`config.mk`:
```
export PLATFORM = ihp-sg13g2
export DESIGN_NAME = mac_poly_controller_flat
export DESIGN_NICKNAME = d
export VERILOG_FILES = /design/src/rtl/mac_poly_pkg.sv /design/src/rtl/mac_poly_if.sv /design/src/rtl/mac_poly_datapath.sv /design/src/rtl/mac_poly_controller.sv /design/src/flat_wrapper.sv
export SDC_FILE = /design/constraint.sdc
export NUM_CORES = 1
export LEC_CHECK = 0
export ABC_AREA = 1
export BUFFER_PORTS_ARGS = -buffer_cell sg13g2_buf_2
export CAP_MARGIN = 20
export CORE_MARGIN = 30
export CORE_UTILIZATION = 34
export CTS_CLUSTER_SIZE = 4
export DETAILED_ROUTE_END_ITERATION = 7
export GPL_TIMING_DRIVEN = 0
export SYNTH_ARGS = -nofsm -noshare
export SYNTH_HDL_FRONTEND = slang
export SYNTH_SLANG_ARGS = --single-unit
```
`constraint.sdc`:
```
create_clock -name clk -period 5.8 [get_ports clk]
set_input_delay 0.58 -clock clk [delete_from_list [all_inputs] [get_ports clk]]
set_output_delay 0.58 -clock clk [all_outputs]
set_load 0.03 [all_outputs]
```
`src/rtl/mac_poly_pkg.sv`:
```
// Shared types and constants for the mac_poly multiply-add controller.
// MAC_SIGNED_EN (optional define) switches the datapath to two's complement.
package mac_poly_pkg;

  typedef enum logic [1:0] {
    IDLE  = 2'b00,
    ACCUM = 2'b01,
    DONE  = 2'b10
  } state_t;

  localparam logic MODE_SOP    = 1'b0;
  localparam logic MODE_HORNER = 1'b1;

  // Accumulator must hold one full product; at least one beat per packet.
  function automatic bit params_ok(input int data_w, input int max_terms, input int acc_w);
    return (data_w >= 1) && (max_terms >= 1) && (acc_w >= 2 * data_w);
  endfunction

endpackage

```
`src/rtl/mac_poly_if.sv`:
```
// Operand stream in, result stream out; slave side is the mac_poly_controller.
interface mac_poly_if #(
  parameter int DATA_W = 8,
  parameter int ACC_W  = 20
);
  logic              mode;
  logic              in_valid;
  logic              in_ready;
  logic              in_last;
  logic [DATA_W-1:0] coef;
  logic [DATA_W-1:0] num_x;
  logic              out_valid;
  logic              out_ready;
  logic [ACC_W-1:0]  result;
  logic              overflow;
  logic              len_err;

  modport master (
    output mode, in_valid, in_last, coef, num_x, out_ready,
    input  in_ready, out_valid, result, overflow, len_err
  );

  modport slave (
    input  mode, in_valid, in_last, coef, num_x, out_ready,
    output in_ready, out_valid, result, overflow, len_err
  );
endinterface

```
`src/rtl/mac_poly_datapath.sv`:
```
// Accumulator, x latch and the single multiply-add with truncation/overflow.
// MAC_SIGNED_EN defined: operands and accumulator are two's complement.
module mac_poly_datapath
  import mac_poly_pkg::*;
#(
  parameter int DATA_W = 8,
  parameter int ACC_W  = 20
) (
  input  logic              clk,
  input  logic              reset,
  input  logic              clear,
  input  logic              first_beat,
  input  logic              accum_beat,
  input  logic              horner,
  input  logic [DATA_W-1:0] coef,
  input  logic [DATA_W-1:0] num_x,
  output logic [ACC_W-1:0]  acc,
  output logic              ovf
);
  // One spare bit above acc*x covers the following add without wrapping.
  localparam int FW = ACC_W + DATA_W + 1;

  logic [ACC_W-1:0]  acc_q, acc_d;
  logic [DATA_W-1:0] x_q, x_d;
  logic              ovf_q, ovf_d;
  logic [FW-1:0]     coef_ext, num_x_ext, x_ext, acc_ext;
  logic [FW-1:0]     mul_a, mul_b, prod, full;
  logic              ovf_now;

`ifdef MAC_SIGNED_EN
  assign coef_ext  = {{(FW-DATA_W){coef[DATA_W-1]}}, coef};
  assign num_x_ext = {{(FW-DATA_W){num_x[DATA_W-1]}}, num_x};
  assign x_ext     = {{(FW-DATA_W){x_q[DATA_W-1]}}, x_q};
  assign acc_ext   = {{(FW-ACC_W){acc_q[ACC_W-1]}}, acc_q};
  assign ovf_now   = !((&full[FW-1:ACC_W-1]) || !(|full[FW-1:ACC_W-1]));
`else
  assign coef_ext  = FW'(coef);
  assign num_x_ext = FW'(num_x);
  assign x_ext     = FW'(x_q);
  assign acc_ext   = FW'(acc_q);
  assign ovf_now   = |full[FW-1:ACC_W];
`endif

  always_comb begin
    mul_a = (horner && !first_beat) ? acc_ext : coef_ext;
    mul_b = (horner && !first_beat) ? x_ext   : num_x_ext;
    prod  = mul_a * mul_b;
    if (horner) full = first_beat ? coef_ext : prod + coef_ext;
    else        full = first_beat ? prod     : acc_ext + prod;

    acc_d = acc_q;
    x_d   = x_q;
    ovf_d = ovf_q;
    if (clear) begin
      acc_d = '0;
      ovf_d = 1'b0;
    end else if (first_beat) begin
      acc_d = full[ACC_W-1:0];
      x_d   = num_x;
      ovf_d = ovf_now;
    end else if (accum_beat) begin
      acc_d = full[ACC_W-1:0];
      ovf_d = ovf_q | ovf_now;
    end
  end

  always_ff @(posedge clk) begin
    if (reset) begin
      acc_q <= '0;
      x_q   <= '0;
      ovf_q <= 1'b0;
    end else begin
      acc_q <= acc_d;
      x_q   <= x_d;
      ovf_q <= ovf_d;
    end
  end

  assign acc = acc_q;
  assign ovf = ovf_q;
endmodule

```
`src/rtl/mac_poly_controller.sv`:
```
// Packet controller: Horner polynomial or sum-of-products over a beat stream.
// MAC_SIGNED_EN (optional define) selects two's complement arithmetic.
module mac_poly_controller
  import mac_poly_pkg::*;
#(
  parameter int DATA_W    = 8,
  parameter int MAX_TERMS = 8,
  parameter int ACC_W     = 20
) (
  input  logic     clk,
  input  logic     reset,
  mac_poly_if.slave bus
);
  localparam int CNT_W = $clog2(MAX_TERMS + 2);

  if (!params_ok(DATA_W, MAX_TERMS, ACC_W)) begin : g_bad_params
    $error("mac_poly_controller: invalid DATA_W/MAX_TERMS/ACC_W");
  end

  state_t           state_q, state_d;
  logic [CNT_W-1:0] count_q, count_d;
  logic             mode_q, mode_d;
  logic             len_err_q, len_err_d;
  logic             out_valid_q, out_valid_d;
  logic             in_ready_q, in_ready_d;
  logic             beat, first_beat, accum_beat, dp_clear, horner;
  logic [ACC_W-1:0] acc;
  logic             ovf;

  assign beat       = bus.in_valid && in_ready_q;
  assign first_beat = beat && (state_q == IDLE);
  assign accum_beat = beat && (state_q == ACCUM);
  assign dp_clear   = (state_q == DONE) && bus.out_ready;
  // Mode is taken live on the first beat, from the latch afterwards.
  assign horner     = first_beat ? (bus.mode == MODE_HORNER) : (mode_q == MODE_HORNER);

  always_comb begin
    state_d   = state_q;
    count_d   = count_q;
    mode_d    = mode_q;
    len_err_d = len_err_q;
    case (state_q)
      IDLE: if (beat) begin
        mode_d    = bus.mode;
        count_d   = CNT_W'(1);
        len_err_d = 1'b0;
        state_d   = bus.in_last ? DONE : ACCUM;
      end
      ACCUM: if (beat) begin
        if (count_q != CNT_W'(MAX_TERMS + 1)) count_d = count_q + CNT_W'(1);
        if (count_q >= CNT_W'(MAX_TERMS))     len_err_d = 1'b1;
        if (bus.in_last)                      state_d = DONE;
      end
      DONE: if (bus.out_ready) begin
        state_d   = IDLE;
        count_d   = '0;
        len_err_d = 1'b0;
      end
      default: state_d = IDLE;
    endcase
    out_valid_d = (state_d == DONE);
    in_ready_d  = (state_d != DONE);
  end

  always_ff @(posedge clk) begin
    if (reset) begin
      state_q     <= IDLE;
      count_q     <= '0;
      mode_q      <= MODE_SOP;
      len_err_q   <= 1'b0;
      out_valid_q <= 1'b0;
      in_ready_q  <= 1'b1;
    end else begin
      state_q     <= state_d;
      count_q     <= count_d;
      mode_q      <= mode_d;
      len_err_q   <= len_err_d;
      out_valid_q <= out_valid_d;
      in_ready_q  <= in_ready_d;
    end
  end

  mac_poly_datapath #(.DATA_W(DATA_W), .ACC_W(ACC_W)) u_datapath (
    .clk        (clk),
    .reset      (reset),
    .clear      (dp_clear),
    .first_beat (first_beat),
    .accum_beat (accum_beat),
    .horner     (horner),
    .coef       (bus.coef),
    .num_x      (bus.num_x),
    .acc        (acc),
    .ovf        (ovf)
  );

  assign bus.in_ready  = in_ready_q;
  assign bus.out_valid = out_valid_q;
  assign bus.result    = out_valid_q ? acc : '0;
  assign bus.overflow  = out_valid_q & ovf;
  assign bus.len_err   = out_valid_q & len_err_q;
endmodule

```
`src/flat_wrapper.sv`:
```
// flat-port wrapper written by rule: the top's interface ports become plain ports
module mac_poly_controller_flat import mac_poly_pkg::*;
#(
  parameter int DATA_W    = 8,
  parameter int MAX_TERMS = 8,
  parameter int ACC_W     = 20
)
  (clk, reset, bus_mode, bus_in_valid, bus_in_last, bus_coef, bus_num_x, bus_out_ready, bus_in_ready, bus_out_valid, bus_result, bus_overflow, bus_len_err);
  mac_poly_if #(.DATA_W(DATA_W), .ACC_W(ACC_W)) bus_i ();
  input  logic clk;
  input  logic reset;
  input wire logic [$bits(bus_i.mode)-1:0] bus_mode;
  input wire logic [$bits(bus_i.in_valid)-1:0] bus_in_valid;
  input wire logic [$bits(bus_i.in_last)-1:0] bus_in_last;
  input wire logic [$bits(bus_i.coef)-1:0] bus_coef;
  input wire logic [$bits(bus_i.num_x)-1:0] bus_num_x;
  input wire logic [$bits(bus_i.out_ready)-1:0] bus_out_ready;
  output wire logic [$bits(bus_i.in_ready)-1:0] bus_in_ready;
  output wire logic [$bits(bus_i.out_valid)-1:0] bus_out_valid;
  output wire logic [$bits(bus_i.result)-1:0] bus_result;
  output wire logic [$bits(bus_i.overflow)-1:0] bus_overflow;
  output wire logic [$bits(bus_i.len_err)-1:0] bus_len_err;
  assign bus_i.mode = bus_mode;
  assign bus_i.in_valid = bus_in_valid;
  assign bus_i.in_last = bus_in_last;
  assign bus_i.coef = bus_coef;
  assign bus_i.num_x = bus_num_x;
  assign bus_i.out_ready = bus_out_ready;
  assign bus_in_ready = bus_i.in_ready;
  assign bus_out_valid = bus_i.out_valid;
  assign bus_result = bus_i.result;
  assign bus_overflow = bus_i.overflow;
  assign bus_len_err = bus_i.len_err;
  mac_poly_controller #(.DATA_W(DATA_W), .MAX_TERMS(MAX_TERMS), .ACC_W(ACC_W)) u_core (.clk(clk), .reset(reset), .bus(bus_i));
endmodule
```
==> After elaboration in Yosys (flattened, before gate mapping) <==
Cells that the tools add are included.
{ "word_totals": {"register_bits": 39, "out_inout_bits": 24} }
{ "op_classes": {"add_sub_neg": 3, "mul": 1, "order_cmp": 1, "n_eq_ne": 10, "mux": 27, "bitwise_logic": 4, "n_reduce_logical": 15} }
{ "ops": {"columns": ["op", "n"], "rows": [
  ["29-bit two-way mux", 3],
  ["20-bit two-way mux", 4],
  ["20-bit by 28-bit adder with 29-bit output", 1],
  ["28-bit by 8-bit adder with 29-bit output", 1],
  ["20-bit by 8-bit multiplier with 28-bit output", 1],
  ["4-bit two-way mux", 4],
  ["4-bit one-hot mux with 3 select lines", 1],
  ["2-bit two-way mux", 5],
  ["5-bit AND reduction", 2],
  ["9-bit OR reduction", 1],
  ["8-bit two-way mux", 1],
  ["2-bit inequality test (second input constant)", 4],
  ["1-bit two-way mux", 7],
  ["2-bit one-hot mux with 3 select lines", 1],
  ["1-bit logical AND", 5],
  ["4-bit by 1-bit adder with 4-bit output (second input constant)", 1],
  ["2-bit equality test (second input constant)", 2],
  ["4-bit >= comparator (second input constant)", 1],
  ["2-bit by 1-bit inequality test with 1-bit output (second input constant)", 2],
  ["4-bit inequality test (second input constant)", 1],
  ["2-bit AND reduction", 2],
  ["1-bit one-hot mux with 3 select lines", 1],
  ["3-bit nonzero test", 1],
  ["1-bit bitwise AND", 2],
  ["7 further kinds", 7]
]} }

==> Logic depth before layout (Yosys ltp) <==
Gate-level depths: netlist (run 1).
{ "logic_depth": {"depth_word": 13, "ltp_mapped": 56, "mapped_depth_nobuf": 51} }

==> Cells and area by module <==
Synthesis (run 1) repeated with hierarchy kept, for this count alone.
{ "hier_totals": {"cells_unflattened": 1645, "hier_area_um2": 16927.8} }
{ "modules_own_cells": {"columns": ["module", "instances", "cells_each", "area_per_inst_um2", "seq_area_each_um2"], "rows": [
  ["mac_poly_datapath", 1, 1533, 15706.8, 1420.7],
  ["mac_poly_controller", 1, 112, 1221.1, 440.9]
]} }

==> Least setup slack after synthesis (run 1) <==
Ideal clock, no wire load.
{ "synth_path": {"kind": "input to register", "start": "input bus_in_valid", "end": "register u_core.u_datapath.ovf_q, in the netlist u_core.u_datapath.ovf", "setup_time_ps": 126, "arrival_time_ps": 4089, "t_required_ps": 5674, "setup_slack_ps": 1585, "path_stages": 46, "n_path_buf": 5, "cell_sequence": "nand2_2 nor2b_2 buf_8 nand2_2 nand2_2 buf_8 buf_8 nand2_2 nand2_2 buf_8 nand2_1 xor2_1 xnor2_1 xnor2_1 nand2_1 nand2_1 xnor2_1 xor2_1 [10 not listed] nor2_2 nand2_2 nor2_2 nand2_2 nor2_2 nand2_2 nor2_2 nand2_2 or2_1 buf_4 nor3_2 a21oi_2 nor2_2 nand2_2 a21oi_2 nand3_1 nand2_2 a21oi_2"} }
{ "synth_via": {"elab_chain_cells": 13, "elab_cells_between_ends": 19, "classes_between": "add/sub (2); mul (1); mux (8); bitwise (1); reduce/logical (7)"} }
{ "synth_lines": {"columns": ["element", "line", "text"], "rows": [
  ["from (decl)", "flat_wrapper.sv:13", "input wire logic [$bits(bus_i.in_valid)-1:0] bus_in_valid;"],
  ["1-bit logical AND (*)", "mac_poly_controller.sv:30", "assign beat = bus.in_valid && in_ready_q;"],
  ["1-bit logical AND", "mac_poly_controller.sv:31", "assign first_beat = beat && (state_q == IDLE);"],
  ["1-bit two-way mux / 1-bit zero test (equally long branches)", "mac_poly_controller.sv:35, mac_poly_datapath.sv:45, mac_poly_datapath.sv:46", null],
  ["1-bit logical AND", "mac_poly_datapath.sv:45, mac_poly_datapath.sv:46", null],
  ["20-bit two-way mux / 8-bit two-way mux (equally long branches)", "mac_poly_datapath.sv:45, mac_poly_datapath.sv:46", null],
  ["20-bit by 8-bit multiplier with 28-bit output", "mac_poly_datapath.sv:47", "prod = mul_a * mul_b;"],
  ["20-bit by 28-bit adder with 29-bit output / 28-bit by 8-bit adder with 29-bit output (equally long branches)", "mac_poly_datapath.sv:49, mac_poly_datapath.sv:48", null],
  ["29-bit two-way mux, on equally long branches", "mac_poly_datapath.sv:49, mac_poly_datapath.sv:48", null],
  ["29-bit two-way mux", "mac_poly_datapath.sv:48", "if (horner) full = first_beat ? coef_ext : prod + coef_ext;"],
  ["9-bit OR reduction", "mac_poly_datapath.sv:41", "assign ovf_now = |full[FW-1:ACC_W];"],
  ["1-bit bitwise OR", "mac_poly_datapath.sv:63", "ovf_d = ovf_q | ovf_now;"],
  ["1-bit two-way mux", "mac_poly_datapath.sv:61", "end else if (accum_beat) begin"],
  ["1-bit two-way mux", "mac_poly_datapath.sv:57", "end else if (first_beat) begin"],
  ["to (signal assigned)", "mac_poly_datapath.sv:75", "ovf_q <= ovf_d;"],
  ["to (decl)", "mac_poly_datapath.sv:25", "logic ovf_q, ovf_d;"]
]} }
Every way passes the cells marked *; elsewhere a longest branch is shown, timed or not. The select of a mux whose other input is x is not followed.
A chain may end at the register's enable or synchronous reset.

==> Worst setup path after layout (run 1) <==
Ends and elaborated chain as after synthesis.

==> impl_metrics.json, run 1 <==
{
  "status": "completed",
  "die_area_um2": 79200,
  "wl_per_cell_um": 22.0,
  "drv_fanout": 0,
  "drc": 0,
  "dr.max_layer_used": "Metal5",
  "dr_wl_metal3_um": 16400,
  "path_class": "input port to register",
  "slew_violations": 0,
  "synth.avg_cell_area_um2": 10.1,
  "total_power_mw": 2.21,
  "routed_wl_um": 39100,
  "ys_types": 36,
  "dr_total_vias": 10300,
  "critPathBufInv": 12,
  "postRouteAntennaNets": 0,
  "layout-drive-gt1-share_pct": 9.83,
  "skew_ps": 3.71,
  "grt_antenna_before_repair": 0,
  "gp_congestion": 0.485,
  "cts-buffers-inserted": 9,
  "synth_top_cell_area_share_pct": 13.5,
  "track_usage_pct": 6.32,
  "num_rows": 58,
  "dp_hpwl_um": 33400,
  "boundaryPins": 46,
  "cp.required_ps": 5850,
  "yosysTopAreaCell": "nand2_1",
  "grt_pass1_vias": 9784,
  "cap_violations": 0,
  "fin_crit_sh_pct": 90.6,
  "dr_wl_metal4_um": 2110,
  "synth_cells": 1643,
  "critPathMaxStageDelay_ps": 190,
  "ys_ff_latch": 38,
  "relSlewSlack_pct": 84.4,
  "cts_buffer_depth": 2,
  "worstMarginPinSlew_ps": 390,
  "final_nets": 1802,
  "peakVddDrop_v": 0.00722,
  "hp-class": "register to register",
  "drt_iter0_drc": 556,
  "clk_latency_ps": 180,
  "startpoint_type": "input port",
  "end_kind": "register",
  "start_util_pct": 34.4,
  "period_minus_slack_ps": 5250,
  "via_per_inst": 5.77,
  "grt_max_degree": 9,
  "max_clock_freq_ghz": 0.190,
  "netlist_top_cells_area": "nand2_1, dfrbpq_1, xnor2_1",
  "p_per_area_nw_per_um2": 124,
  "setup_viol": 0,
  "crit_fanout": 8,
  "nWellTaps": 0,
  "rsz0062_at_grt": "no",
  "clk_pin_slew_worst_paths_ps": 30,
  "diodes": 0,
  "ys_seq_area_share_pct": 11.2,
  "h-tree-depth": 3,
  "crit_top_cell": "nand2_2",
  "cp_top_family": "simple AND/OR/NAND/NOR gates",
  "syn_area_um2": 16700,
  "firstDrtPassIters": 4,
  "hold_viol_final": 0,
  "die_w_um": 281,
  "hold_buffers": 0,
  "clock_tree.root_cell": "buf_8",
  "grt_pass1_wl_um": 61200,
  "finalSetupTns_ps": 0,
  "yosys_warnings": 1,
  "p_leak_nw": 1950,
  "syn_to_final_growth_pct": 7.38,
  "core_um2": 48400,
  "cts_tree": "built",
  "dieHeight_um": 281,
  "cts_sinks": 38,
  "drt-metal2-wl_um": 20600,
  "overflow": 0,
  "cp.arrival_ps": 5300,
  "place.port_buffers": 45,
  "slowest_stage": "xor2_1"
}
worst paths after layout:
| path | from | end | slack, ps | cells past startpoint |
|---|---|---|---|---|
| min | u_core.len_err_q | u_core.len_err_q | 290 | 2 |
| min reg2reg | u_core.len_err_q | u_core.len_err_q | 290 | 2 |
| max reg2reg | u_core.mode_q | u_core.u_datapath.ovf | 580 | 50 |
| max | bus_in_valid | u_core.u_datapath.ovf | 550 | 51 |
final cells by class:
| class | count | area [um2] |
|---|---|---|
| Fill cell | 3338 | 30500 |
| Multi-Input combinational cell | 1339 | 12900 |
| Sequential cell | 38 | 1860 |
| Inverter | 197 | 1110 |
| Buffer | 68 | 784 |
| Timing Repair Buffer | 89 | 738 |
| Tie cell | 38 | 276 |
| Clock buffer | 9 | 212 |
| Clock inverter | 2 | 10.9 |
tightest hold or removal path, delay by kind of cell (launching register included):
kind,cells,cell delay [ps]
DFF,1,170
AOI/OAI and AO/OA,1,50
and+or+nand+nor,1,30
report_power, final:
part,internal [mW],switching (mW)
logic,0.620,0.990
registers,0.397,0.00938
clock network,0.115,0.0786
total,1.13,1.08
flip-flops by register name, summed over array words and instances (netlist names):
name                   count
u_core.u_datapath.acc     20
u_core.u_datapath.x_q      8
u_core.count_q             4
u_core.bus.in_ready        1
u_core.bus.out_valid       1
u_core.len_err_q           1
u_core.mode_q              1
u_core.state_q             1
u_core.u_datapath.ovf      1
Yosys cell counts:
| cell | instances |
|---|---|
| nand2_1 | 309 |
| nor2_1 | 227 |
| inv_1 | 187 |
| a21oi_1 | 129 |
| xnor2_1 | 128 |
| xor2_1 | 112 |
| nand3_1 | 103 |
| nor2b_1 | 66 |
| o21ai_1 | 52 |
| nand2_2 | 48 |
| buf_1 | 39 |
| dfrbpq_1 | 38 |
| nand2b_1 | 30 |
| a21o_1 | 27 |
| and2_1 | 25 |
| a221oi_1 | 18 |
| nor2_2 | 16 |
| buf_8 | 12 |
| buf_2 | 11 |
| or2_1 | 9 |
| a21oi_2 | 8 |
| a22oi_1 | 8 |
| nor3_1 | 8 |
| inv_2 | 7 |
| nand3b_1 | 7 |
| buf_4 | 5 |
| inv_4 | 2 |
| nand4_1 | 2 |
| nor3_2 | 2 |
| nor4_1 | 2 |
| and3_1 | 1 |
| buf_16 | 1 |
| inv_8 | 1 |
| nand2b_2 | 1 |
| nor2b_2 | 1 |
| tiehi | 1 |
logic make-up (layout without fill, tap and decap cells):
group / Yosys count / in the layout / share of synthesized area (%)
AO/OA/AOI/OAI: 242 / 242 / 14.7
other: 1 / 38 / 0.0435
XOR/XNOR: 240 / 240 / 20.9
flip-flops: 38 / 38 / 11.2
AND/OR/NAND/NOR: 857 / 857 / 41.9
buffers and inverters: 265 / 365 / 11.4
metal layers:
metal / vias up / global-route usage, %
Metal1: 5394 / -
Metal2: 4548 / 15.8
Metal3: 320 / 9.82
Metal4: 4 / 0.267
Metal5: - / 0
cell usage in the layout, fill, tap and decap left out, types with 5 or more instances in the layout:
master    netlist  layout
a21o_1         27      27
nor2b_1        66      66
a21oi_1       129     129
and2_1         25      25
dfrbpq_1       38      38
a221oi_1       18      18
nand2_1       309     309
o21ai_1        52      52
nor2_1        227     227
nand3b_1        7       7
nor3_1          8       8
nor2_2         16      16
inv_1         187     189
nand2b_1       30      30
inv_2           7       7
nand2_2        48      48
tiehi           1      38
a22oi_1         8       8
buf_1          39      77
buf_2          11      62
buf_8          12      21
a21oi_2         8       8
or2_1           9       9
xnor2_1       128     128
nand3_1       103     103
buf_4           5       5
xor2_1        112     112
through the flow:
step                hold slack, ps  cell area, um2  std cells  utilization (%)  setup slack (ps)
finish                         288           17900       1780             37.0               545
global route                   300           17900       1780             37.0              60.4
CTS                            289           17800       1768             36.8               243
detailed placement             282           17600       1757             36.3              63.2
global placement               276           17300       1725             35.8               609
floorplan                      262           16900       1680                -              1580
what timing repair did:
item | 4_1_cts | 5_1_grt
setup buffers | 0 | 12
hold endpoints to repair | 0 | 0
resized for setup | 0 | 3
setup endpoints to repair | 0 | 3
No activity file was read; power rests on OpenSTA's default activity.
==> run 2, diff against run 1 <==
--- a/config.mk
+++ b/config.mk
@@ -15,4 +15,5 @@
 export GPL_TIMING_DRIVEN = 0
 export SYNTH_ARGS = -nofsm -noshare
 export SYNTH_HDL_FRONTEND = slang
+export SYNTH_HIERARCHICAL = 1
 export SYNTH_SLANG_ARGS = --single-unit
==> constraint.sdc (replaced) <==
create_clock -name clk -period 5.8 [get_ports clk]
set_input_delay 0.29 -clock clk [delete_from_list [all_inputs] [get_ports clk]]
set_output_delay 0.29 -clock clk [all_outputs]
set_load 0.03 [all_outputs]
==> run 2 against run 1 <==
  * First-iteration DRC count increased by 21%
  * Worst hold slack improved by 8.2 ps
  * Highest routed layer unchanged
  * Area after synthesis increased by 1.5%
  * Clock skew increased by 0.54 ps
  * Combinational power increased by 17%
  * Maximum frequency increased by 2.0%
  * Synthesized cell count increased by 0.12%
  * Total power increased by 13%
  * Register-to-register slack improved by 70 ps
==> impl_metrics.json, run 2 <==
{
  "dieHeight_um": 283,
  "cts-buffers-inserted": 9,
  "diodes": 0,
  "finalSetupTns_ps": 0,
  "routed_wl_um": 38900,
  "yosysMostFrequentCell": "nand2_1",
  "nWellTaps": 0,
  "synth_cells": 1645,
  "preCtsSetupSlack_ps": 402,
  "max_clock_freq_ghz": 0.194,
  "use_metal3_pct": 10.0,
  "syn_to_final_growth_pct": 7.06,
  "cts_sinks": 38,
  "layout_commonest_cell": "nand2_1",
  "hp-class": "register to register",
  "crit_top_cell": "nand3_1",
  "grt_max_degree": 9,
  "drt_iter0_drc": 672,
  "ys_ff_latch": 38,
  "hold_buffers": 0,
  "yosysTopAreaCell": "nand2_1",
  "slew_violations": 0,
  "ys_top_cells_by_count": "nand2_1, nor2_1, inv_1",
  "syn_area_um2": 16900,
  "synth-main-ff-cell": "dfrbpq_1",
  "grt_use_metal2_pct": 15.5,
  "slowest_stage": "nor2_1",
  "peakVddDrop_v": 0.0101,
  "die_w_um": 283,
  "overflow": 0,
  "p_per_area_nw_per_um2": 138,
  "grt_antenna_before_repair": 0,
  "drc": 0,
  "largest_reg_flops": 20,
  "layout-drive-gt1-share_pct": 12.9,
  "hold_viol_final": 0,
  "netlist_top_cells_area": "nand2_1, dfrbpq_1, xor2_1",
  "drv_fanout": 0,
  "startpoint_type": "register",
  "track_usage_pct": 6.30,
  "fillerInstances": 3365,
  "skew_ps": 4.26,
  "postRouteAntennaNets": 0,
  "cts_tree": "built",
  "firstDrtPassIters": 5,
  "relSlewSlack_pct": 85.6,
  "clock_tree.root_cell": "buf_8",
  "place.port_buffers": 45,
  "clk_pin_slew_worst_paths_ps": 30,
  "instances_no_fill": 1778,
  "core_um2": 48800,
  "critPathMaxStageDelay_ps": 210,
  "period_minus_slack_ps": 5150,
  "end_kind": "register",
  "start_util_pct": 34.7,
  "final_nets": 1800,
  "clk_latency_ps": 180,
  "grt_pass1_vias": 9905,
  "p_leak_nw": 1970,
  "dr_total_vias": 10200,
  "cp.arrival_ps": 5210,
  "worstMarginPinSlew_ps": 360,
  "via_per_inst": 5.75,
  "ys_seq_area_share_pct": 11.0,
  "cp_top_family": "simple AND/OR/NAND/NOR gates",
  "cts_buffer_depth": 2,
  "status": "completed",
  "synth.avg_cell_area_um2": 10.3,
  "rsz0062_at_grt": "no",
  "path_class": "register to register",
  "h-tree-depth": 3,
  "cap_violations": 0,
  "boundaryPins": 46,
  "dpl.cell_count": 1765,
  "ys_types": 36,
  "dp_hpwl_um": 33500,
  "final_cell_mix": "nand2_1, nor2_1, inv_1, xor2_1, a21oi_1",
  "crit_fanout": 8,
  "fin_util_pct": 37.1,
  "critPathBufInv": 13,
  "grt_pass1_wl_um": 61100,
  "setup_slack_ps": 646,
  "gp_congestion": 0.483,
  "yosys_warnings": 5,
  "cp.required_ps": 5860,
  "num_rows": 58,
  "die_area_um2": 80200,
  "use_metal4_pct": 0.260,
  "synth_top_cell_area_share_pct": 12.1,
  "setup_viol": 0,
  "busiest_layer": "Metal2",
  "fin_crit_sh_pct": 88.9,
  "wl_per_cell_um": 21.9
}
-- run 2: metal layers --
layer   vias to the layer above  part of all wire (%)  wire length, um
Metal1                     5412                     -                -
Metal2                     4499                    51            19900
Metal3                      302                    43            16700
Metal4                        4                   5.6             2180
Metal5                        -                 0.028               11
-- run 2: kinds of logic (layout without fill, tap and decap cells) --
group	count (synthesis)	after routing	share of synthesized area [%]
and+or+nand+nor	877	877	43.4
xor gates and xnor gates	230	230	19.7
DFF	38	38	11.0
buffers and inverters	254	351	11.0
other	2	38	0.0857
AOI/OAI and AO/OA	244	244	14.8
-- run 2: final timing paths --
kind,startpoint,to,slack [ps],cells past startpoint
hold / removal,u_core/len_err_q,u_core/len_err_q,300,2
setup reg to reg,u_core/bus.out_valid,u_core/u_datapath/ovf,650,53
setup / recovery,u_core/bus.out_valid,u_core/u_datapath/ovf,650,53
hold reg to reg,u_core/len_err_q,u_core/len_err_q,300,2
-- run 2: through the flow --
stage | hold slack [ps] | area (um2) | power, mW
after floorplan | 264 | 17200 | 1.90
after global placement | 280 | 17600 | 2.20
after detailed placement | 284 | 17900 | 2.28
after CTS | 292 | 18100 | 2.48
after global routing | 302 | 18100 | 2.72
final | 296 | 18100 | 2.50
-- run 2: worst min-delay path, stage by stage (launching register included) --
cell	delay (ps)
dfrbpq_1	180
a21oi_1	50
nor3_1	40
-- run 2: cell type report --
| class | instances | area [um2] | share of cell area (%) |
|---|---|---|---|
| clock inverters | 2 | 10.9 | 0.0601 |
| multi-input cells | 1351 | 13200 | 72.7 |
| flip-flops and latches | 38 | 1860 | 10.3 |
| plain buffers | 62 | 746 | 4.11 |
| clock buffers | 9 | 212 | 1.17 |
| repair buffers | 86 | 711 | 3.92 |
| tie cells | 38 | 276 | 1.52 |
| inverters | 192 | 1120 | 6.20 |
-- run 2: what timing repair did --
| action | in CTS | in global routing |
|---|---|---|
| endpoints found under the setup margin | 0 | 2 |
| setup buffers | 0 | 2 |
| gates resized for setup | 0 | 2 |
-- run 2: power by group --
group / internal (mW) / total [mW] / switching (mW)
logic: 0.697 / 1.88 / 1.19
registers: 0.403 / 0.423 / 0.0192
clock network: 0.115 / 0.194 / 0.0778
total: 1.22 / 2.50 / 1.28
==> run 3, diff against run 2 <==
--- a/config.mk
+++ b/config.mk
@@ -13,6 +13,7 @@
 export CTS_CLUSTER_SIZE = 4
 export DETAILED_ROUTE_END_ITERATION = 7
 export GPL_TIMING_DRIVEN = 0
+export RECOVER_POWER = 50
 export SYNTH_ARGS = -nofsm -noshare
 export SYNTH_HDL_FRONTEND = slang
 export SYNTH_HIERARCHICAL = 1
==> run 3 against run 2 <==
  * Register-to-register slack about the same
  * Critical path type unchanged
  * Critical endpoint unchanged
  * Largest power group unchanged
  * First-iteration DRC count down 3.7%
  * Combinational power about the same
==> impl_metrics.json, run 3 (synthesis results as in run 2) <==
{
  "status": "completed",
  "core_um2": 48800,
  "h-tree-depth": 3,
  "hold_viol_final": 0,
  "clock_tree.root_cell": "buf_8",
  "die_area_um2": 80200,
  "clk_latency_ps": 170,
  "start_util_pct": 34.7,
  "r2r_cells": 52,
  "cp.depth": 52,
  "track_usage_pct": 6.30,
  "grt_max_degree": 9,
  "overflow": 0,
  "grt_pass1_vias": 9905,
  "r2r_end": "u_core/u_datapath/ovf",
  "slowest_stage": "xor2_1",
  "clk_pin_slew_worst_paths_ps": 30,
  "fillerInstances": 3376,
  "postRouteAntennaNets": 0,
  "dieHeight_um": 283,
  "relSlewSlack_pct": 85.6,
  "wl_per_cell_um": 21.8,
  "rsz0062_at_grt": "no",
  "max_clock_freq_ghz": 0.194,
  "grt_antenna_before_repair": 0,
  "hp-class": "register to register",
  "dp_hpwl_um": 33500,
  "diodes": 0,
  "layout-drive-gt1-share_pct": 11.5,
  "hold_start": "u_core/len_err_q",
  "syn_to_final_growth_pct": 6.67,
  "firstDrtPassIters": 5,
  "slew_violations": 0,
  "preCtsSetupSlack_ps": 402,
  "drv_fanout": 0,
  "die_w_um": 283,
  "end_kind": "register",
  "worstReg2RegStart": "u_core/bus.out_valid",
  "path_class": "register to register",
  "startpoint_type": "register",
  "p_leak_nw": 1970,
  "cp_top_family": "simple AND/OR/NAND/NOR gates",
  "worstMarginPinSlew_ps": 361,
  "cts_buffer_depth": 2,
  "setup_viol": 0,
  "boundaryPins": 46,
  "fin_util_pct": 37.0,
  "dr_total_vias": 10200,
  "cts-buffers-inserted": 9,
  "drc": 0,
  "place.port_buffers": 45,
  "min_delay_path_depth": 2,
  "critPathMaxStageDelay_ps": 220,
  "layout_commonest_cell": "nand2_1",
  "cts_tree": "built",
  "peakVddDrop_v": 0.0100,
  "gp_congestion": 0.483,
  "nWellTaps": 0,
  "fin_crit_sh_pct": 89.0,
  "period_minus_slack_ps": 5160,
  "critPathBufInv": 15,
  "cap_violations": 0,
  "finalSetupTns_ps": 0,
  "p_per_area_nw_per_um2": 138,
  "setup_slack_ps": 640,
  "drt_iter0_drc": 647,
  "worstHoldEndpoint": "u_core/len_err_q",
  "routed_wl_um": 38800,
  "largest_reg_flops": 20,
  "cp.arrival_ps": 5220,
  "cp.required_ps": 5850,
  "skew_ps": 4.06,
  "crit_top_cell": "nand2_2",
  "final_nets": 1800,
  "via_per_inst": 5.74,
  "cts_sinks": 38,
  "hold_slack_ps": 293,
  "grt_pass1_wl_um": 61100,
  "crit_fanout": 8,
  "reg2reg_slack_ps": 640,
  "final_cell_mix": "nand2_1, nor2_1, inv_1, xor2_1, a21oi_1",
  "num_rows": 58
}
==> run 3: how the worst max path moves through the flow <==
stage / slack, ps / startpoint / endpoint
finish: 640 / u_core/bus.out_valid / u_core/u_datapath/ovf
global placement: 900 / bus_in_valid / u_core/u_datapath/ovf
CTS: 440 / u_core/bus.out_valid / u_core/u_datapath/ovf
global route: 20 / u_core/bus.out_valid / u_core/u_datapath/ovf
detailed placement: 400 / bus_in_valid / u_core/u_datapath/ovf
floorplan: 1710 / u_core/bus.out_valid / u_core/u_datapath/ovf
==> run 3: worst min-delay path: stages, from the launching register on <==
cell and delay [ps]:
dfrbpq_1 180, a21oi_1 50, nor3_1 30
==> run 3: through the flow <==
step / instances / power, mW / cell area (um2)
after global routing: 1778 / 2.72 / 18100
final: 1778 / 2.49 / 18100
after CTS: 1776 / 2.48 / 18100
after global placement: 1726 / 2.20 / 17600
after detailed placement: 1765 / 2.28 / 17900
after floorplan: 1681 / 1.90 / 17200
==> run 3: area by class of cell <==
cell class                      count  area [um2]  area share (%)
Sequential cell                    38        1860            10.3
Clock inverter                      2        10.9          0.0603
Timing Repair Buffer               86         675            3.74
Multi-Input combinational cell   1351       13200            72.9
Buffer                             62         746            4.13
Inverter                          192        1110            6.15
Tie cell                           38         276            1.53
Clock buffer                        9         212            1.18
==> run 3: power by group <==
group	switching, mW	internal (mW)
registers	0.0192	0.403
logic	1.18	0.695
clock network	0.0776	0.115
==> run 3: routing by layer <==
layer   wire, um  GRT usage, %  part of all wire [%]
Metal2     19700          15.5                    51
Metal3     16800          10.0                    43
Metal4      2360         0.260                   6.1
Metal5        31             0                 0.080
==> run 3: what timing repair did <==
action | in CTS | in global routing
setup buffers | 0 | 2
hold buffers | 0 | 0
hold endpoints to repair | 0 | 0
endpoints found under the setup margin | 0 | 2
resized for setup | 0 | 2
